The PDK used here is IHP SG13G2 with a modified .lib file: the timing, capacitance and power values were changed, while the .lef, .gds and wire RC files are unchanged. All results below are for the modified .lib, and differ from what the original PDK gives.

## config.mk

```make
export PLATFORM = ihp-sg13g2
export DESIGN_NAME = fir_block_sequencer
export DESIGN_NICKNAME = d
export VERILOG_FILES = /design/src/rtl/fir_block_sequencer.sv
export SDC_FILE = /design/constraint.sdc
export NUM_CORES = 1
export LEC_CHECK = 0
export ABC_AREA = 1
export BUFFER_PORTS_ARGS = -buffer_cell sg13g2_buf_2
export CAP_MARGIN = 20
export CORE_MARGIN = 22
export CORE_UTILIZATION = 53
export CTS_CLUSTER_DIAMETER = 80
export DETAILED_ROUTE_END_ITERATION = 10
export LIB_FILES = /design/modified/sg13g2_stdcell_typ_1p20V_25C.lib
export PLACE_DENSITY = 0.72
export SKIP_CTS_REPAIR_TIMING = 1
export SYNTH_ARGS = -nofsm -noshare
export SYNTH_HDL_FRONTEND = slang
export SYNTH_SLANG_ARGS = --single-unit
export TNS_END_PERCENT = 20
```

## constraint.sdc

```tcl
create_clock -name iClock -period 5.7 [get_ports iClock]
set_input_delay 0.855 -clock iClock [delete_from_list [all_inputs] [get_ports iClock]]
set_output_delay 0.855 -clock iClock [all_outputs]
set_load 0.05 [all_outputs]
```

## src/rtl/fir_block_sequencer.sv

```systemverilog
// Per-block sequencer for a FIR12 residual filter: coefficient bank, serial load, settle gap, sample stream, drain.
// Optional drain watchdog compiled in with `define FIR_SEQ_TIMEOUT_EN.
module fir_block_sequencer #(
  parameter int ORDER         = 12,
  parameter int COEFF_W       = 12,
  parameter int SAMPLE_W      = 16,
  parameter int BLOCK_SIZE    = 4096,
  parameter int SETTLE_CYCLES = 5,
  parameter int DRAIN_TIMEOUT = 64
) (
  input  logic                iClock,
  input  logic                iReset,
  input  logic                iEnable,
  input  logic                iStart,
  input  logic                iCoeffWrEn,
  input  logic [3:0]          iCoeffAddr,
  input  logic [COEFF_W-1:0]  iCoeffData,
  input  logic                iSampleValid,
  input  logic [SAMPLE_W-1:0] iSample,
  output logic                oSampleReady,
  input  logic                iResidualValid,
  output logic                oFirEnable,
  output logic                oFirReset,
  output logic                oFirLoad,
  output logic [COEFF_W-1:0]  oFirQLP,
  output logic                oFirValid,
  output logic [SAMPLE_W-1:0] oFirSample,
  output logic                oBusy,
  output logic                oDone,
  output logic                oTimeout
);

  localparam int CNT_W = $clog2(BLOCK_SIZE + 1);
  localparam int SET_W = (SETTLE_CYCLES > 1) ? $clog2(SETTLE_CYCLES) : 1;
  localparam logic [CNT_W-1:0] BLK_FULL = CNT_W'(BLOCK_SIZE);
  localparam logic [CNT_W-1:0] BLK_LAST = CNT_W'(BLOCK_SIZE - 1);

  if (ORDER < 1 || ORDER > 16 || BLOCK_SIZE < 1 || SETTLE_CYCLES < 1 || DRAIN_TIMEOUT < 1) begin : g_bad_params
    $error("fir_block_sequencer: parameter out of range");
  end

  typedef enum logic [2:0] {
    S_IDLE,
    S_LOAD,
    S_SETTLE,
    S_STREAM,
    S_DRAIN,
    S_DONE
  } state_t;

  state_t               r_state;
  logic [COEFF_W-1:0]   r_bank [ORDER];
  logic [3:0]           r_k;
  logic [SET_W-1:0]     r_settle;
  logic [CNT_W-1:0]     r_sample_cnt;
  logic [CNT_W-1:0]     r_resid_cnt;
  logic                 r_sample_ready;
  logic                 r_fir_reset;
  logic                 r_fir_load;
  logic [COEFF_W-1:0]   r_fir_qlp;
  logic                 r_fir_valid;
  logic [SAMPLE_W-1:0]  r_fir_sample;
  logic                 r_busy;
  logic                 r_done;

  logic                 w_accept;
  logic                 w_coeff_we;
  logic                 w_resid_inc;
  logic [3:0]           w_k_next;

`ifdef FIR_SEQ_TIMEOUT_EN
  localparam int DRN_W = $clog2(DRAIN_TIMEOUT + 1);
  logic [DRN_W-1:0]     r_drain_cnt;
  logic                 r_timeout;
`endif

  assign w_accept    = iEnable & iSampleValid & r_sample_ready;
  assign w_coeff_we  = iEnable & iCoeffWrEn & (r_state == S_IDLE) & ({1'b0, iCoeffAddr} < 5'(ORDER));
  assign w_resid_inc = iEnable & iResidualValid & (r_resid_cnt != BLK_FULL) &
                       ((r_state == S_STREAM) || (r_state == S_DRAIN));
  assign w_k_next    = r_k + 4'd1;

  // One register per bank slot; only reachable from IDLE, so the LOAD walk never races a write.
  for (genvar gi = 0; gi < ORDER; gi++) begin : g_bank
    always_ff @(posedge iClock or posedge iReset) begin
      if (iReset) begin
        r_bank[gi] <= '0;
      end else if (w_coeff_we && (iCoeffAddr == 4'(gi))) begin
        r_bank[gi] <= iCoeffData;
      end
    end
  end

  always_ff @(posedge iClock or posedge iReset) begin
    if (iReset) begin
      r_state        <= S_IDLE;
      r_k            <= '0;
      r_settle       <= '0;
      r_sample_cnt   <= '0;
      r_resid_cnt    <= '0;
      r_sample_ready <= 1'b0;
      r_fir_reset    <= 1'b1;
      r_fir_load     <= 1'b0;
      r_fir_qlp      <= '0;
      r_fir_valid    <= 1'b0;
      r_fir_sample   <= '0;
      r_busy         <= 1'b0;
      r_done         <= 1'b0;
`ifdef FIR_SEQ_TIMEOUT_EN
      r_drain_cnt    <= '0;
      r_timeout      <= 1'b0;
`endif
    end else if (iEnable) begin
      r_done <= 1'b0;
      if (w_resid_inc) begin
        r_resid_cnt <= r_resid_cnt + 1'b1;
      end
      case (r_state)
        S_IDLE: begin
          r_fir_reset <= 1'b1;
          r_busy      <= 1'b0;
          r_fir_valid <= 1'b0;
          if (iStart) begin
            // Filter leaves reset on the same edge that presents coefficient 0.
            r_state     <= S_LOAD;
            r_fir_reset <= 1'b0;
            r_busy      <= 1'b1;
            r_fir_load  <= 1'b1;
            r_fir_qlp   <= r_bank[0];
            r_k         <= '0;
`ifdef FIR_SEQ_TIMEOUT_EN
            r_timeout   <= 1'b0;
`endif
          end
        end
        S_LOAD: begin
          if (r_k == 4'(ORDER - 1)) begin
            r_state    <= S_SETTLE;
            r_fir_load <= 1'b0;
            r_fir_qlp  <= '0;
            r_settle   <= '0;
          end else begin
            r_k       <= w_k_next;
            r_fir_qlp <= r_bank[w_k_next];
          end
        end
        S_SETTLE: begin
          if (r_settle == SET_W'(SETTLE_CYCLES - 1)) begin
            r_state        <= S_STREAM;
            r_sample_ready <= 1'b1;
          end else begin
            r_settle <= r_settle + 1'b1;
          end
        end
        S_STREAM: begin
          r_fir_valid <= w_accept;
          if (w_accept) begin
            r_fir_sample <= iSample;
            r_sample_cnt <= r_sample_cnt + 1'b1;
            if (r_sample_cnt == BLK_LAST) begin
              r_sample_ready <= 1'b0;
              r_state        <= S_DRAIN;
`ifdef FIR_SEQ_TIMEOUT_EN
              r_drain_cnt    <= '0;
`endif
            end
          end
        end
        S_DRAIN: begin
          r_fir_valid <= 1'b0;
          if (r_resid_cnt == BLK_FULL) begin
            r_state <= S_DONE;
            r_done  <= 1'b1;
          end
`ifdef FIR_SEQ_TIMEOUT_EN
          else if (r_drain_cnt == DRN_W'(DRAIN_TIMEOUT - 1)) begin
            r_state   <= S_DONE;
            r_done    <= 1'b1;
            r_timeout <= 1'b1;
          end else begin
            r_drain_cnt <= r_drain_cnt + 1'b1;
          end
`endif
        end
        S_DONE: begin
          r_state      <= S_IDLE;
          r_fir_reset  <= 1'b1;
          r_busy       <= 1'b0;
          r_sample_cnt <= '0;
          r_resid_cnt  <= '0;
          r_k          <= '0;
          r_settle     <= '0;
`ifdef FIR_SEQ_TIMEOUT_EN
          r_drain_cnt  <= '0;
`endif
        end
        default: begin
          r_state <= S_IDLE;
        end
      endcase
    end
  end

  assign oFirEnable   = iEnable;
  assign oSampleReady = r_sample_ready & iEnable;
  assign oFirReset    = r_fir_reset;
  assign oFirLoad     = r_fir_load;
  assign oFirQLP      = r_fir_qlp;
  assign oFirValid    = r_fir_valid;
  assign oFirSample   = r_fir_sample;
  assign oBusy        = r_busy;
  assign oDone        = r_done;
`ifdef FIR_SEQ_TIMEOUT_EN
  assign oTimeout     = r_timeout;
`else
  assign oTimeout     = 1'b0;
`endif

endmodule

```

## ihp-sg13g2_excerpts/config.mk

```make
# Some lines of ihp-sg13g2/config.mk
# A value set with ?= is a default, which the design's own settings replace.
export DONT_USE_CELLS += \
sg13g2_lgcp_1 \
sg13g2_sighold \
sg13g2_slgcp_1 \
sg13g2_dfrbp_2
export MIN_ROUTING_LAYER    ?= Metal2
export MAX_ROUTING_LAYER    ?= Metal5
```

## ihp-sg13g2_excerpts/tech.lef

```lef
# Some lines of ihp-sg13g2/lef/sg13g2_tech.lef
LAYER Metal1
  TYPE ROUTING ;
  DIRECTION HORIZONTAL ;
  PITCH 0.42 ;
  WIDTH 0.16 ;
END Metal1
LAYER Metal2
  TYPE ROUTING ;
  DIRECTION VERTICAL ;
  PITCH 0.48 ;
  WIDTH 0.20 ;
END Metal2
LAYER Metal3
  TYPE ROUTING ;
  DIRECTION HORIZONTAL ;
  PITCH 0.42 ;
  WIDTH 0.20 ;
END Metal3
LAYER Metal4
  TYPE ROUTING ;
  DIRECTION VERTICAL ;
  PITCH 0.48 ;
  WIDTH 0.20 ;
END Metal4
LAYER Metal5
  TYPE ROUTING ;
  DIRECTION HORIZONTAL ;
  PITCH 0.42 ;
  WIDTH 0.20 ;
END Metal5
# Some lines of ihp-sg13g2/lef/sg13g2_stdcell.lef
SITE CoreSite
  CLASS CORE ;
  SIZE 0.48 BY 3.78 ;
END CoreSite
```

## ihp-sg13g2_excerpts/setRC.tcl

```tcl
# Some lines of ihp-sg13g2/setRC.tcl
# kohm/um and pF/um, for estimates until the routed wires are extracted.
set_layer_rc -layer Metal2 -resistance 2.53519E-03 -capacitance 1.69121E-04
set_layer_rc -layer Metal3 -resistance 1.54329E-03 -capacitance 1.82832E-04
set_layer_rc -layer Metal4 -resistance 6.31424E-04 -capacitance 1.66454E-04
set_layer_rc -layer Metal5 -resistance 6.84051E-04 -capacitance 8.57431E-05
set_wire_rc -signal -resistance 2.07259E-03 -capacitance 1.73072E-04
set_wire_rc -clock -resistance 2.48603E-03 -capacitance 1.44812E-04
```

## ihp-sg13g2_excerpts/modified/cells.lib

```liberty
/* modified .lib: these are not the original PDK's values */
/* Excerpt of the modified library that the flow read. Cells: for some kinds of gate, the type with
   the most instances after synthesis of run 1. Some cells of the worst setup path after synthesis
   of run 1 are included. Delay tables are given for some arcs of that path, cut to the rows and
   columns near its slews and loads. The other tables are samples, cut to their first index points.
   Everything else is left out. */
/* /design/modified/sg13g2_stdcell_typ_1p20V_25C.lib (modified) */
library (sg13g2_stdcell_typ_1p20V_25C) {
  delay_model : table_lookup;
  capacitive_load_unit (1,pf);
  leakage_power_unit : "1pW";
  time_unit : "1ns";
  voltage_unit : "1V";
  nom_voltage : 1.2;
  power_lut_template (POWER_7x7ds1) {
    variable_1 : input_transition_time;
    variable_2 : total_output_net_capacitance;
  }
  lu_table_template (TIMING_DELAY_7x7ds1) {
    variable_1 : input_net_transition;
    variable_2 : total_output_net_capacitance;
  }
  power_lut_template (passive_POWER_7x1ds1) {
    variable_1 : input_transition_time;
  }
  cell (sg13g2_a21oi_1) {
    area : 9.072;
    cell_leakage_power : 164.847;
    pin (Y) {
      direction : "output";
      function : "!((A1*A2)+B1)";
      max_capacitance : 0.3;
      timing () {
        related_pin : "A1";
        timing_sense : negative_unate;
        timing_type : combinational;
        cell_rise (TIMING_DELAY_7x7ds1) {
          index_1 ("0.0186, 0.0966, 0.174");
          index_2 ("0.001, 0.0234, 0.039");
          values ( \
            "0.0375282, 0.142962, 0.214989", \
            "0.0581182, 0.16893, 0.241295", \
            "0.0693893, 0.190762, 0.264048" \
          );
        }
      }
    }
    pin (A1) {
      direction : "input";
      capacitance : 0.00298378;
      rise_capacitance : 0.00295606;
      fall_capacitance : 0.0030115;
    }
    pin (A2) {
      direction : "input";
      capacitance : 0.003019;
      rise_capacitance : 0.00306486;
      fall_capacitance : 0.00297313;
    }
    pin (B1) {
      direction : "input";
      capacitance : 0.00284951;
      rise_capacitance : 0.00291931;
      fall_capacitance : 0.00277971;
    }
  }
  cell (sg13g2_buf_1) {
    area : 7.2576;
    cell_leakage_power : 188.642;
    pin (X) {
      direction : "output";
      function : "A";
      max_capacitance : 0.3;
      timing () {
        related_pin : "A";
        timing_sense : positive_unate;
        timing_type : combinational;
        cell_rise (TIMING_DELAY_7x7ds1) {
          index_1 ("0.0186, 0.0966, 0.174");
          index_2 ("0.001, 0.0234");
          values ( \
            "0.0621261, 0.144144", \
            "0.103718, 0.186535", \
            "0.129735, 0.213474" \
          );
        }
      }
    }
    pin (A) {
      direction : "input";
      capacitance : 0.0027387;
      rise_capacitance : 0.0027742;
      fall_capacitance : 0.0027032;
    }
  }
  cell (sg13g2_dfrbpq_1) {
    area : 48.9888;
    cell_leakage_power : 893.403;
    pin (Q) {
      direction : "output";
      function : "IQ";
      max_capacitance : 0.3;
      timing () {
        related_pin : "CLK";
        timing_sense : non_unate;
        timing_type : rising_edge;
        cell_rise (TIMING_DELAY_7x7ds1) {
          index_1 ("0.0186, 0.0966");
          index_2 ("0.001, 0.0234, 0.039");
          values ( \
            "0.140681, 0.1994, 0.238385", \
            "0.174495, 0.233732, 0.272821" \
          );
        }
      }
    }
    pin (CLK) {
      direction : "input";
      capacitance : 0.00304665;
      rise_capacitance : 0.00326629;
      fall_capacitance : 0.0027904;
      internal_power () {
        rise_power (passive_POWER_7x1ds1) {
          index_1 ("0.0186, 0.0966, 0.174");
          values ( \
            "0.0159074, 0.0153511, 0.0153891" \
          );
        }
      }
    }
    pin (D) {
      direction : "input";
      capacitance : 0.00156158;
      rise_capacitance : 0.00155048;
      fall_capacitance : 0.00157269;
    }
    pin (RESET_B) {
      direction : "input";
      capacitance : 0.00559533;
      rise_capacitance : 0.00560625;
      fall_capacitance : 0.00558622;
    }
    ff (IQ,IQN) {
      clear : "RESET_B'";
      clocked_on : "CLK";
      next_state : "D";
    }
  }
  cell (sg13g2_inv_1) {
    area : 5.4432;
    cell_leakage_power : 89.4645;
    pin (Y) {
      direction : "output";
      function : "!(A)";
      max_capacitance : 0.3;
      timing () {
        related_pin : "A";
        timing_sense : negative_unate;
        timing_type : combinational;
        cell_rise (TIMING_DELAY_7x7ds1) {
          index_1 ("0.0186, 0.0966");
          index_2 ("0.039, 0.0648");
          values ( \
            "0.126856, 0.19752", \
            "0.170619, 0.241511" \
          );
        }
      }
    }
    pin (A) {
      direction : "input";
      capacitance : 0.00344094;
      rise_capacitance : 0.00350304;
      fall_capacitance : 0.00337885;
    }
  }
  cell (sg13g2_mux2_1) {
    area : 18.144;
    cell_leakage_power : 618.311;
    pin (X) {
      direction : "output";
      function : "(!S*A0)+(S*A1)";
      max_capacitance : 0.3;
      timing () {
        related_pin : "A0";
        timing_sense : positive_unate;
        timing_type : combinational;
        cell_rise (TIMING_DELAY_7x7ds1) {
          index_1 ("0.0186, 0.0966");
          index_2 ("0.001, 0.0234, 0.039");
          values ( \
            "0.0614324, 0.116346, 0.150862", \
            "0.0890472, 0.144219, 0.178811" \
          );
        }
      }
      internal_power () {
        related_pin : "S";
        rise_power (POWER_7x7ds1) {
          index_1 ("0.0186, 0.0966");
          index_2 ("0.001, 0.0234");
          values ( \
            "0.00962138, 0.0100248", \
            "0.00952456, 0.00990753" \
          );
        }
      }
    }
    pin (A0) {
      direction : "input";
      capacitance : 0.00275274;
      rise_capacitance : 0.00279478;
      fall_capacitance : 0.0027107;
    }
    pin (A1) {
      direction : "input";
      capacitance : 0.00285576;
      rise_capacitance : 0.00289763;
      fall_capacitance : 0.0028139;
    }
    pin (S) {
      direction : "input";
      capacitance : 0.00499981;
      rise_capacitance : 0.00504562;
      fall_capacitance : 0.00495399;
    }
  }
  cell (sg13g2_nand2_1) {
    area : 7.2576;
    cell_leakage_power : 108.057;
    pin (Y) {
      direction : "output";
      function : "!(A*B)";
      max_capacitance : 0.3;
      timing () {
        related_pin : "A";
        timing_sense : negative_unate;
        timing_type : combinational;
        cell_fall (TIMING_DELAY_7x7ds1) {
          index_1 ("0.0186, 0.0966");
          index_2 ("0.001, 0.0234");
          values ( \
            "0.0328627, 0.135315", \
            "0.057695, 0.180503" \
          );
        }
      }
    }
    pin (A) {
      direction : "input";
      capacitance : 0.00271277;
      rise_capacitance : 0.00275198;
      fall_capacitance : 0.00267357;
    }
    pin (B) {
      direction : "input";
      capacitance : 0.00279943;
      rise_capacitance : 0.00291027;
      fall_capacitance : 0.00268859;
    }
  }
  cell (sg13g2_nor2_1) {
    area : 7.2576;
    cell_leakage_power : 128.531;
    pin (Y) {
      direction : "output";
      function : "!(A+B)";
      max_capacitance : 0.3;
      timing () {
        related_pin : "A";
        timing_sense : negative_unate;
        timing_type : combinational;
        cell_rise (TIMING_DELAY_7x7ds1) {
          index_1 ("0.0186, 0.0966");
          index_2 ("0.001, 0.0234, 0.039");
          values ( \
            "0.0339778, 0.140063, 0.212784", \
            "0.0531446, 0.165272, 0.238238" \
          );
        }
      }
      internal_power () {
        related_pin : "B";
        rise_power (POWER_7x7ds1) {
          index_1 ("0.0186, 0.0966, 0.174");
          index_2 ("0.001, 0.0234, 0.039");
          values ( \
            "0.00294143, 0.0034916, 0.0034949", \
            "0.00283158, 0.00315806, 0.00320483", \
            "0.0030345, 0.00312893, 0.003154" \
          );
        }
      }
    }
    pin (A) {
      direction : "input";
      capacitance : 0.003588;
      rise_capacitance : 0.00355437;
      fall_capacitance : 0.00362163;
    }
    pin (B) {
      direction : "input";
      capacitance : 0.00344449;
      rise_capacitance : 0.00353147;
      fall_capacitance : 0.0033575;
    }
  }
  cell (sg13g2_o21ai_1) {
    area : 9.072;
    cell_leakage_power : 264.678;
    pin (Y) {
      direction : "output";
      function : "!((A1+A2)*B1)";
      max_capacitance : 0.3;
      timing () {
        related_pin : "A1";
        timing_sense : negative_unate;
        timing_type : combinational;
        cell_rise (TIMING_DELAY_7x7ds1) {
          index_1 ("0.0186, 0.0966");
          index_2 ("0.001, 0.0234");
          values ( \
            "0.0695152, 0.232572", \
            "0.0991622, 0.266273" \
          );
        }
      }
    }
    pin (A1) {
      direction : "input";
      capacitance : 0.00404586;
      rise_capacitance : 0.00415702;
      fall_capacitance : 0.0039347;
    }
    pin (A2) {
      direction : "input";
      capacitance : 0.00400872;
      rise_capacitance : 0.00423305;
      fall_capacitance : 0.00378439;
    }
    pin (B1) {
      direction : "input";
      capacitance : 0.00385156;
      rise_capacitance : 0.00395954;
      fall_capacitance : 0.00374357;
    }
  }
  cell (sg13g2_tielo) {
    area : 7.2576;
    cell_leakage_power : 117.431;
    pin (L_LO) {
      direction : "output";
      function : "0";
    }
  }
  cell (sg13g2_xnor2_1) {
    area : 14.5152;
    cell_leakage_power : 338.895;
    pin (Y) {
      direction : "output";
      function : "!(A^B)";
      max_capacitance : 0.3;
      timing () {
        related_pin : "A";
        timing_sense : non_unate;
        timing_type : combinational;
        cell_rise (TIMING_DELAY_7x7ds1) {
          index_1 ("0.0186, 0.0966, 0.174");
          index_2 ("0.001, 0.0234");
          values ( \
            "0.0620116, 0.212513", \
            "0.0934091, 0.249185", \
            "0.112914, 0.280858" \
          );
        }
      }
    }
    pin (A) {
      direction : "input";
      capacitance : 0.00494718;
      rise_capacitance : 0.00497638;
      fall_capacitance : 0.00491797;
    }
    pin (B) {
      direction : "input";
      capacitance : 0.00447771;
      rise_capacitance : 0.00449646;
      fall_capacitance : 0.00445897;
    }
  }
}
```

# results with the modified .lib
# Word level (Yosys, flattened, before mapping)
# Cells that the tools add are included.
[classes] addsub=4 magnitude_cmp=2 eq_ne=29 muxes=37 bitwise=10 n_reduce_logical=35
[ops] cell="binary-select mux 12 bit (select 4 bit)" count=1
[ops] cell="two-way mux 12 bit" count=4
[ops] cell="two-way mux 13 bit" count=3
[ops] cell="adder 13 x 1 -> 13 bit (second input constant)" count=2
[ops] cell="one-hot mux 13 bit (2 select lines)" count=1
[ops] cell="two-way mux 3 bit" count=8
[ops] cell="one-hot mux 12 bit (2 select lines)" count=1
[ops] cell="== test 4 bit (second input constant)" count=5
[ops] cell="== test 4 x 3 -> 1 bit (second input constant)" count=4
[ops] cell="one-hot mux 3 bit (5 select lines)" count=1
[ops] cell="== test 13 x 12 -> 1 bit (second input constant)" count=1
[ops] cell="== test 13 bit (second input constant)" count=1
[ops] cell="inequality test 13 bit (second input constant)" count=1
[ops] cell="logical AND 1 bit" count=12
[ops] cell="inequality test 2 bit (second input constant)" count=6
[ops] cell="one-hot mux 4 bit (3 select lines)" count=1
[ops] cell="AND reduction 4 bit" count=3
[ops] cell="nonzero test 2 bit" count=6
[ops] cell="one-hot mux 1 bit (2 select lines)" count=5
[ops] cell="AND 1 bit" count=9
[ops] cell="== test 3 bit (second input constant)" count=3
[ops] cell="two-way mux 1 bit" count=9
[ops] cell="one-hot mux 3 bit (3 select lines)" count=1
[ops] cell="AND reduction 3 bit" count=3
[ops] cell="other kinds (19)" count=26
[word_totals] ff_bits=214 in_bits=39 out_inout_bits=36 elab_cells=142

# Logic depth before layout (Yosys ltp)
# Gate-level depths: netlist of run 1.
[depth] word_depth=7 ltp_mapped=13 mapped_depth_nobuf=10

# Least setup slack after synthesis of run 1
# Ideal clock, no wire load.
[synth_timing] kind="input to output" from="in iEnable" to="out oSampleReady" arrival_time_ns=1.085 setup_slack_ns=3.760 cell_stages=2 cell_sequence="nand2_1 -> inv_1"
[synth_between] elab_chain_len=1
[synth_lines] element="from (decl)" line_no="13" source="input logic iEnable,"
[synth_lines] element="AND 1 bit" line_no="205" source="assign oSampleReady = r_sample_ready & iEnable;"
[synth_lines] element="to (decl)" line_no="20" source="output logic oSampleReady,"
# Every way passes these cells.

# Cells and area after synthesis of run 1, for the excerpt's cell types
[synth_cells_by_type] cell_type="dfrbpq_1" count=214 area_um2=10483.6
[synth_cells_by_type] cell_type="nor2_1" count=143 area_um2=1037.8
[synth_cells_by_type] cell_type="mux2_1" count=128 area_um2=2322.4
[synth_cells_by_type] cell_type="inv_1" count=117 area_um2=636.9
[synth_cells_by_type] cell_type="a21oi_1" count=93 area_um2=843.7
[synth_cells_by_type] cell_type="nand2_1" count=69 area_um2=500.8
[synth_cells_by_type] cell_type="buf_1" count=28 area_um2=203.2
[synth_cells_by_type] cell_type="o21ai_1" count=17 area_um2=154.2
[synth_cells_by_type] cell_type="xnor2_1" count=3 area_um2=43.5
[synth_cells_by_type] cell_type="tielo" count=1 area_um2=7.3
[synth_cells_by_type] cell_type="types not in the excerpt (17)" count=235 area_um2=2703.2
[synth_cells_by_type] cell_type="all cells" count=1048 area_um2=18936.6

# Worst setup path after synthesis of run 1, arc by arc
# Ideal clock, no wire load.
[synth_launch] kind="input to output" input_arrival_ns=0.8550
[synth_path_arcs] cell_type="nand2_1" arc="A->Y" edges="rise->fall" input_slew_ns=0.0000 fanout=2 output_load_pF=0.0067 cell_delay_ns=0.0520 out_arrival_ns=0.9070
[synth_path_arcs] cell_type="inv_1" arc="A->Y" edges="fall->rise" input_slew_ns=0.0556 fanout=1 output_load_pF=0.0500 cell_delay_ns=0.1778 out_arrival_ns=1.0847
[synth_path_end] arrival_time_ns=1.0847 required_ns=4.8450 setup_slack_ns=3.7603

# results with the modified .lib
==> results.ini, run 1 <==
[power]
pwr-share-comb_pct = 19.0
internal_power_w = 0.00529
vdd_drop_max_mv = 2.95
total_switching_power_w = 0.00135
clock_power_share_pct = 24.7
swShare_pct = 20.3
power.density_nw_per_um2 = 318
p_leak_nw = 1980
p_seq_share_pct = 56.3

[synthesis]
ys_seq_area_share_pct = 55.4
yosys_register_bits = 214
synthTopCellsByArea = dfrbpq_1 (55%), mux2_1 (12%), nor2_1 (5.5%)
netlist_instances = 1048
yosys_warnings = 1
syn_area_um2 = 18900
ys_types = 27
synth_nets = 1087
synth.top_cell.area_share_pct = 55.4
synth_top_cell_by_area = dfrbpq_1
synth.avg_cell_area_um2 = 18.1

[global_routing]
grt_pass1_vias = 7902
use_metal2_pct = 20.3
antenna_found_initial = 0
grt_usage_pct = 8.38
grt_overflow_total = 0
grtUsagemetal4_pct = 0.161
grt_util_metal3_pct = 13.8
busiest_layer = Metal2
grt_max_degree = 9
grt_pass1_wl_um = 54000

[critical_path]
crit_type = in2async
r2r-end = oFirQLP[0]
required_ns = 5.93
end_kind = async pin
crit_path_end = oFirQLP[4]
cpMaxStageDelayCell = buf_1
ff2ff_path_depth = 11
r2r_setup_slack_ns = 3.67
crit_family = buffers and inverters
worst_ep_arrival_time_ns = 2.42
crit_path_start = iReset
max_stage_delay_ns = 0.35
crit_path_frequent_cell = buf_1
critical_path_buf_inv_count = 6
r2r_start = r_k[1]
critPathLaunchType = primary input
crit_chain = buf_2 -> inv_1 -> buf_1 -> buf_1 -> buf_1 -> buf_1
worstPathMaxFanout = 8
cp.depth = 6

[layout]
mostFrequentLayoutCells = dfrbpq_1 (214), nor2_1 (143), mux2_1 (128)
syn_to_final_growth_pct = 10.2
layout.nets = 1225
layout_commonest_cell = dfrbpq_1
n_antenna_cell = 0
drive_above_1_share_pct = 13.0

[sta]
slew_viol_final = 0
setup_slack_ns = 3.50
max_freq_mhz = 455
fin_setup_tns_ns = 0
fin_crit_sh_pct = 38.5
clock_skew_ns = 0.0145
rsz0062_at_grt = no
drv_fanout = 0
max_slew_margin_pct = 81.1
worst_slew_pin_slew_ns = 0.475
setup_viol = 0
min_period_ns = 2.20
hold_viol_final = 0

[job]
maxCapViolations = 0

[detailed_routing]
wl_um = 34600
drc = 0
viasPerCell = 6.39
drtPass1Iterations = 5
antenna_left = 0
wl_per_cell_um = 29.2
drt_iter0_drc = 333
vias = 7573

[place]
place_congestion = 0.552
dp_slack_ns = 3.06
hpwl_um = 25900
port_buffers = 73

[die]
dieArea_um2 = 54300
die_x_um = 233
start_util_pct = 54.2
core.rowCount = 49
core_um2 = 34900
top_level_ports = 75
tapCellCount = 0
die_y_um = 233

[clocking]
cts-root-buf = buf_8
numCtsBuffers = 32
cts_tree = built
clock-sinks = 214
cts_max_level = 2
clock_latency_ns = 0.42
cts_buffer_depth = 3
clkTransAtPathRegs_ns = 0.03

[status]
status = complete, no violations

[min_path]
holdCritPathClass = reg2reg

[metrics by stage]
step | hold slack (ns) | std cells | util, % | instance area [µm²] | power, W
after floorplan | 0.230 | 1048 | - | 18900 | 0.00475
after global placement | 0.240 | 1152 | 55.7 | 19500 | 0.00500
after detailed placement | 0.252 | 1152 | 55.7 | 19500 | 0.00502
after CTS | 0.260 | 1186 | 59.7 | 20900 | 0.00665
after global routing | 0.272 | 1186 | 59.7 | 20900 | 0.00683
final | 0.262 | 1186 | 59.7 | 20900 | 0.00664
[flip-flops by register name, summed over array words and instances, names as in the netlist]
register,count
r_bank,144
oFirSample,16
r_resid_cnt,13
r_sample_cnt,13
oFirQLP,12
r_k,4
r_settle,3
r_state,3
oBusy,1
oDone,1
oFirLoad,1
oFirReset,1
oFirValid,1
r_sample_ready,1
[worst reg2reg max path, stage by stage (launching register included)]
cell and delay (ns):
dfrbpq_1 0.22, inv_1 0.11, nor2_1 0.20, buf_1 0.35, buf_1 0.33, buf_1 0.29, a22oi_1 0.10, a21oi_2 0.08
nand2_2 0.09, a21oi_2 0.09, nor2_2 0.03, inv_1 0.03
[Yosys cell counts (all sizes together)]
master,count
nor2,150
dfrbpq,214
nor3,45
nand2,83
nor4,3
xnor2,3
a22oi,56
nand4,2
nand2b,2
tielo,1
mux2,128
a21o,3
nor2b,28
buf,68
nand3,21
o21ai,17
a21oi,105
inv,119
[power by group through the flow]
stage | combinational, W | sequential [W] | clock, W
floorplan | 0.000834 | 0.00392 | 0
global placement | 0.00124 | 0.00376 | 0
detailed placement | 0.00125 | 0.00377 | 0
CTS | 0.00126 | 0.00374 | 0.00165
global route | 0.00137 | 0.00376 | 0.00170
finish | 0.00126 | 0.00374 | 0.00164
[how the worst min path moves through the flow]
stage                      from          endpoint  slack (ns)  cells after the start
2_1_floorplan   r_sample_cnt[3]   r_sample_cnt[3]        0.23                      2
3_3_place_gp    r_sample_cnt[3]   r_sample_cnt[3]        0.24                      2
3_5_place_dp    r_sample_cnt[3]   r_sample_cnt[3]        0.25                      2
4_1_cts         r_sample_cnt[3]   r_sample_cnt[3]        0.26                      2
5_1_grt         r_sample_cnt[3]   r_sample_cnt[3]        0.27                      2
6_report       r_sample_cnt[11]  r_sample_cnt[11]        0.26                      2
[per-layer routing]
metal   up-vias  wire [µm]
Metal1     3919          -
Metal2     3512      17800
Metal3      142      15900
Metal4        0        856
Metal5        -          0
[cell type report]
cell class	instances	area, µm²
Clock buffer	33	1390
Sequential cell	214	10500
Clock inverter	1	7.26
Timing Repair Buffer	172	1380
Inverter	119	651
Tie cell	1	7.26
Multi-Input combinational cell	646	6950
Fill cell	1779	14100
[cell families (layout without fill, tap and decap cells)]
| family | Yosys count | in the layout | share of synthesized area, % |
|---|---|---|---|
| simple gates | 334 | 334 | 14.6 |
| flops | 214 | 214 | 55.4 |
| buf+inv | 187 | 325 | 7.89 |
| compound gates | 181 | 181 | 9.60 |
| mux | 128 | 128 | 12.3 |
| xor+xnor | 3 | 3 | 0.230 |
| other cells | 1 | 1 | 0.0383 |
Power figures use the tool's default switching activity.
==> inputs of run 2 (changes only) <==
--- a/config.mk
+++ b/config.mk
@@ -5,7 +5,7 @@
 export SDC_FILE = /design/constraint.sdc
 export NUM_CORES = 1
 export LEC_CHECK = 0
-export ABC_AREA = 1
+export ABC_AREA = 0
 export BUFFER_PORTS_ARGS = -buffer_cell sg13g2_buf_2
 export CAP_MARGIN = 20
 export CORE_MARGIN = 22
@@ -13,7 +13,7 @@
 export CTS_CLUSTER_DIAMETER = 80
 export DETAILED_ROUTE_END_ITERATION = 10
 export LIB_FILES = /design/modified/sg13g2_stdcell_typ_1p20V_25C.lib
-export PLACE_DENSITY = 0.72
+export PLACE_DENSITY = 0.75
 export SKIP_CTS_REPAIR_TIMING = 1
 export SYNTH_ARGS = -nofsm -noshare
 export SYNTH_HDL_FRONTEND = slang
==> constraint.sdc (replaced) <==
create_clock -name iClock -period 2 [get_ports iClock]
set_input_delay 0.3 -clock iClock [delete_from_list [all_inputs] [get_ports iClock]]
set_output_delay 0.3 -clock iClock [all_outputs]
set_load 0.05 [all_outputs]
# results with the modified .lib
==> run 2 against run 1 <==
Sequential power increased to 2.6 times the previous value. Global-route usage decreased by 0.22 points. Register-to-register slack got worse by 3.4 ns. Flip-flop and latch count unchanged. First-iteration DRC count increased by 8.7%. Synthesized cell count decreased by 23%. Largest power group unchanged.
==> results.ini, run 2 <==
[layout]
drive_above_1_share_pct = 16.1
syn_to_final_growth_pct = 12.5
mostFrequentLayoutCells = dfrbpq_1 (214), mux2_1 (176), buf_1 (95)
layout.nets = 1010
top_register = r_bank
layout_commonest_cell = dfrbpq_1
largest_reg_flops = 144
fin_cells = 971
n_antenna_cell = 0

[die]
die_y_um = 232
tapCellCount = 0
core.rowCount = 49
start_util_pct = 53.8
die_x_um = 232
dieArea_um2 = 53700
core_um2 = 34800
top_level_ports = 75

[place]
dp_cells = 937
hpwl_um = 24800
port_buffers = 73
place_congestion = 0.528

[synthesis]
synth_top_flop_cell = dfrbpq_1
ys_seq_area_share_pct = 56.1
syn_area_um2 = 18700
synth_nets = 847
yosys_register_bits = 214
synth_top_cell_by_area = dfrbpq_1
netlist_instances = 808
synth_most_common_cell = dfrbpq_1
synth.avg_cell_area_um2 = 23.1
ys_types = 38
synth.top_cell.area_share_pct = 56.1
synth_top_cells_by_count = dfrbpq_1 (214), mux2_1 (176), nor2_1 (48), o21ai_1 (36), nor3_1 (35)
yosys_warnings = 1
synthTopCellsByArea = dfrbpq_1 (56%), mux2_1 (17%), mux4_1 (5.9%)

[clocking]
cts_max_level = 2
numCtsBuffers = 32
clock_latency_ns = 0.42
clkTransAtPathRegs_ns = 0.04
clock-sinks = 214
cts_tree = built
cts_buffer_depth = 3
cts-root-buf = buf_8

[global_routing]
grt_pass1_wl_um = 51400
grt_overflow_total = 0
grt_pass1_vias = 7163
grt_max_degree = 9
grt_usage_pct = 8.16
antenna_found_initial = 0

[power]
swShare_pct = 16.5
internal_power_w = 0.0140
clock_power_share_pct = 27.9
p_seq_share_pct = 57.8
pwr-share-comb_pct = 14.3
vdd_drop_max_mv = 17.0
p_leak_nw = 2010
power.density_nw_per_um2 = 799
total_switching_power_w = 0.00278

[sta]
max_slew_margin_pct = 79.2
fin_setup_tns_ns = 0
fin_crit_sh_pct = 85.4
setup_viol = 0
rsz0062_at_grt = no
max_freq_mhz = 585
clock_skew_ns = 0.00647
hold_viol_final = 0
worst_slew_pin_slew_ns = 0.521
drv_fanout = 0
slew_viol_final = 0
min_period_ns = 1.71

[critical_path]
crit_type = reg2reg
r2r_setup_slack_ns = 0.29
critPathLaunchType = register
crit_path_start = r_k[1]
required_ns = 2.31
r2r-end = oFirQLP[0]
r2r_start = r_k[1]
worst_ep_arrival_time_ns = 2.02
crit_path_end = oFirQLP[0]
worstPathMaxFanout = 7
ff2ff_path_depth = 7
end_kind = register

[min_path]
holdCritPathClass = in2reg
min_from = iSample[7]

[job]
maxCapViolations = 0

[status]
status = complete, no violations

[detailed_routing]
drtPass1Iterations = 5
drt_iter0_drc = 362
wl_um = 33800
wl_per_cell_um = 34.8
antenna_left = 0
viasPerCell = 6.93
vias = 6731
drc = 0

run 2: cell count changes after synthesis, moves of 12 or more:
cell,change
a21oi_1,-73
inv_1,-101
a221oi_1,+13
a21oi_2,-12
nor2b_1,-16
nor2_1,-95
mux4_1,+29
o21ai_1,+19
nand2_1,-42
a22oi_1,-45
mux2_1,+48
run 2: worst min path at each step:
stage / cells past startpoint / endpoint
finish: 2 / oFirSample[7]
global route: 2 / oFirSample[3]
CTS: 2 / oFirSample[7]
detailed placement: 1 / r_bank[98]
global placement: 1 / r_bank[55]
floorplan: 1 / r_bank[52]
run 2: cell families (layout without fill, tap and decap cells):
family	Yosys count	after routing	share of synthesized area (%)
other	1	1	0.0388
DFF	214	214	56.1
buffers and inverters	80	243	4.66
muxes	205	205	23.0
xor gates and xnor gates	14	14	1.09
and+or+nand+nor	206	206	10.2
AOI/OAI and AO/OA	88	88	4.91
run 2: critical path, stage by stage (launching register included):
cell and delay [ns]:
dfrbpq_1 0.21, buf_1 0.28, buf_1 0.31, buf_1 0.32, mux4_1 0.24, nor2b_1 0.06, a221oi_1 0.11, nor3_1 0.06
run 2: metal layers:
metal / GRT usage [%] / up-vias / wire (µm)
Metal5: 0 / - / 0
Metal4: 0.179 / 0 / 738
Metal3: 13.5 / 106 / 15600
Metal2: 19.6 / 3194 / 17500
Metal1: - / 3431 / -
run 2: cell type report:
| type | count | area [µm²] |
|---|---|---|
| Multi-Input combinational cell | 513 | 7330 |
| Timing Repair Buffer | 192 | 1700 |
| Fill cell | 1638 | 13700 |
| Sequential cell | 214 | 10500 |
| Tie cell | 1 | 7.26 |
| Clock inverter | 1 | 7.26 |
| Clock buffer | 33 | 1390 |
| Inverter | 17 | 103 |
run 2: power by group through the flow:
stage	combinational [W]	clock [W]	sequential, W
floorplan	0.00141	0	0.0102
global placement	0.00237	0	0.00980
detailed placement	0.00240	0	0.00981
CTS	0.00241	0.00470	0.00972
global route	0.00252	0.00484	0.00977
finish	0.00240	0.00468	0.00971
run 2: per-stage QoR:
step	instance area (µm²)	power [W]	setup slack [ns]	util [%]	hold WS, ns
after global placement	19600	0.0122	0.318	56.4	0.262
after detailed placement	19600	0.0122	0.283	56.5	0.263
after global routing	21000	0.0171	0.193	60.5	0.0316
after floorplan	18700	0.0116	0.507	-	0.254
after CTS	21000	0.0168	0.306	60.5	0.0371
final	21000	0.0168	0.291	60.5	0.0599
==> inputs of run 3 (changes only) <==
--- a/config.mk
+++ b/config.mk
@@ -8,7 +8,7 @@
 export ABC_AREA = 0
 export BUFFER_PORTS_ARGS = -buffer_cell sg13g2_buf_2
 export CAP_MARGIN = 20
-export CORE_MARGIN = 22
+export CORE_MARGIN = 20
 export CORE_UTILIZATION = 53
 export CTS_CLUSTER_DIAMETER = 80
 export DETAILED_ROUTE_END_ITERATION = 10
# results with the modified .lib
==> run 3 against run 2 <==
Clock power barely moved. Flip-flop and latch count is the same. Non-clock buffer count increased by 6. Highest routed layer is now Metal5.
==> results.ini, run 3 (synthesized netlist as in run 2, its figures left out) <==
[detailed_routing]
drc = 0
wl_per_cell_um = 35.2
antenna_left = 0
drt_iter0_drc = 327
drtPass1Iterations = 5
viasPerCell = 7.09
vias = 6930
wl_um = 34400

[critical_path]
required_ns = 2.32
crit_chain = and2_1 -> nand2_2 -> xnor2_1 -> buf_2 -> mux2_1 -> a221oi_1 -> nor3_1
worstPathMaxFanout = 6
worst_ep_arrival_time_ns = 2.01
end_kind = register
critPathLaunchType = register
cpMaxStageDelayCell = xnor2_1
crit_type = reg2reg
ff2ff_path_depth = 7
max_stage_delay_ns = 0.35

[layout]
drive_above_1_share_pct = 16.1
n_antenna_cell = 0
n_fill_cell = 1583
mostFrequentLayoutCells = dfrbpq_1 (214), mux2_1 (176), buf_1 (100)
top_register = r_bank
syn_to_final_growth_pct = 12.6
layout.nets = 1016
largest_reg_flops = 144
layout_commonest_cell = dfrbpq_1
fin_cells = 977

[die]
top_level_ports = 75
core_um2 = 34000
die_y_um = 228
core.rowCount = 48
tapCellCount = 0
dieArea_um2 = 51900
start_util_pct = 55.0
die_x_um = 228

[sta]
max_freq_mhz = 592
holdWs_ns = 0.0685
worst_slew_pin_slew_ns = 0.512
slew_viol_final = 0
min_period_ns = 1.69
fin_crit_sh_pct = 84.5
max_slew_margin_pct = 79.6
rsz0062_at_grt = no
hold_viol_final = 0
drv_fanout = 0
fin_setup_tns_ns = 0
setup_viol = 0
clock_skew_ns = 0.00937

[power]
vdd_drop_max_mv = 7.31
internal_power_w = 0.0140
pwr-share-comb_pct = 14.3
total_switching_power_w = 0.00280
p_leak_nw = 1900
clock_power_share_pct = 27.8
power.total_w = 0.0168
power.density_nw_per_um2 = 799
p_seq_share_pct = 57.8
swShare_pct = 16.7

[place]
port_buffers = 73
place_congestion = 0.500
dp_cells = 943
hpwl_um = 25600

[clocking]
clkTransAtPathRegs_ns = 0.04
numCtsBuffers = 32
cts_buffer_depth = 3
cts_tree = built
clock_latency_ns = 0.42
clock-sinks = 214
cts-root-buf = buf_8
cts_max_level = 2

[min_path]
holdCritPathClass = in2reg
min_path_cells = 2

[global_routing]
grt_pass1_vias = 7319
grt_usage_pct = 8.75
antenna_found_initial = 0
grt_overflow_total = 0
grt_pass1_wl_um = 52800
grt_max_degree = 9

[job]
maxCapViolations = 0

[status]
status = complete, no violations

-- run 3: changes by cell type in the layout (fill, tap and decap cells not counted), sizes merged --
cell,previous run,this run
buf,225,231
-- run 3: critical path, delay by kind of cell (launching register included) --
family | cells | cell delay (ns)
AOI/OAI and AO/OA | 1 | 0.13
xor gates and xnor gates | 1 | 0.35
buffers and inverters | 1 | 0.30
DFF | 1 | 0.21
muxes | 1 | 0.16
and+or+nand+nor | 3 | 0.43
-- run 3: path summary, 6_finish.rpt --
check | from | to | slack [ns]
max | r_k[1] | oFirQLP[3] | 0.31
min | iSample[8] | oFirSample[8] | 0.07
max reg2reg | r_k[1] | oFirQLP[3] | 0.31
min reg2reg | r_bank[128] | r_bank[128] | 0.27
max in group asynchronous | iReset | oFirQLP[11] | 1.11
min in group asynchronous | iReset | r_sample_cnt[9] | 0.25
-- run 3: power by group through the flow --
stage	clock network, W	logic, W	registers (W)
after floorplan	0	0.00141	0.0102
after CTS	0.00470	0.00241	0.00972
after global placement	0	0.00238	0.00980
after detailed placement	0	0.00241	0.00981
final	0.00468	0.00241	0.00972
after global routing	0.00484	0.00253	0.00977
-- run 3: layer usage --
| metal | global-route usage (%) | wire [µm] |
|---|---|---|
| Metal2 | 21.4 | 17900 |
| Metal3 | 14.2 | 15700 |
| Metal4 | 0.119 | 830 |
| Metal5 | 0 | 13 |
-- run 3: layout make-up --
class / instances / area (µm²) / share of cell area, %
inverters: 17 / 103 / 0.491
clock inverters: 1 / 7.26 / 0.0345
repair buffers: 198 / 1730 / 8.23
flip-flops and latches: 214 / 10500 / 49.8
clock buffers: 33 / 1390 / 6.59
multi-input cells: 513 / 7330 / 34.8
tie cells: 1 / 7.26 / 0.0345
-- run 3: metrics by stage --
step	instance area, µm²	setup WS (ns)	utilization [%]
final	21100	0.310	62.0
after CTS	21100	0.293	62.0
after detailed placement	19700	0.212	57.9
after floorplan	18700	0.507	-
after global routing	21100	0.172	62.0
after global placement	19700	0.226	57.9
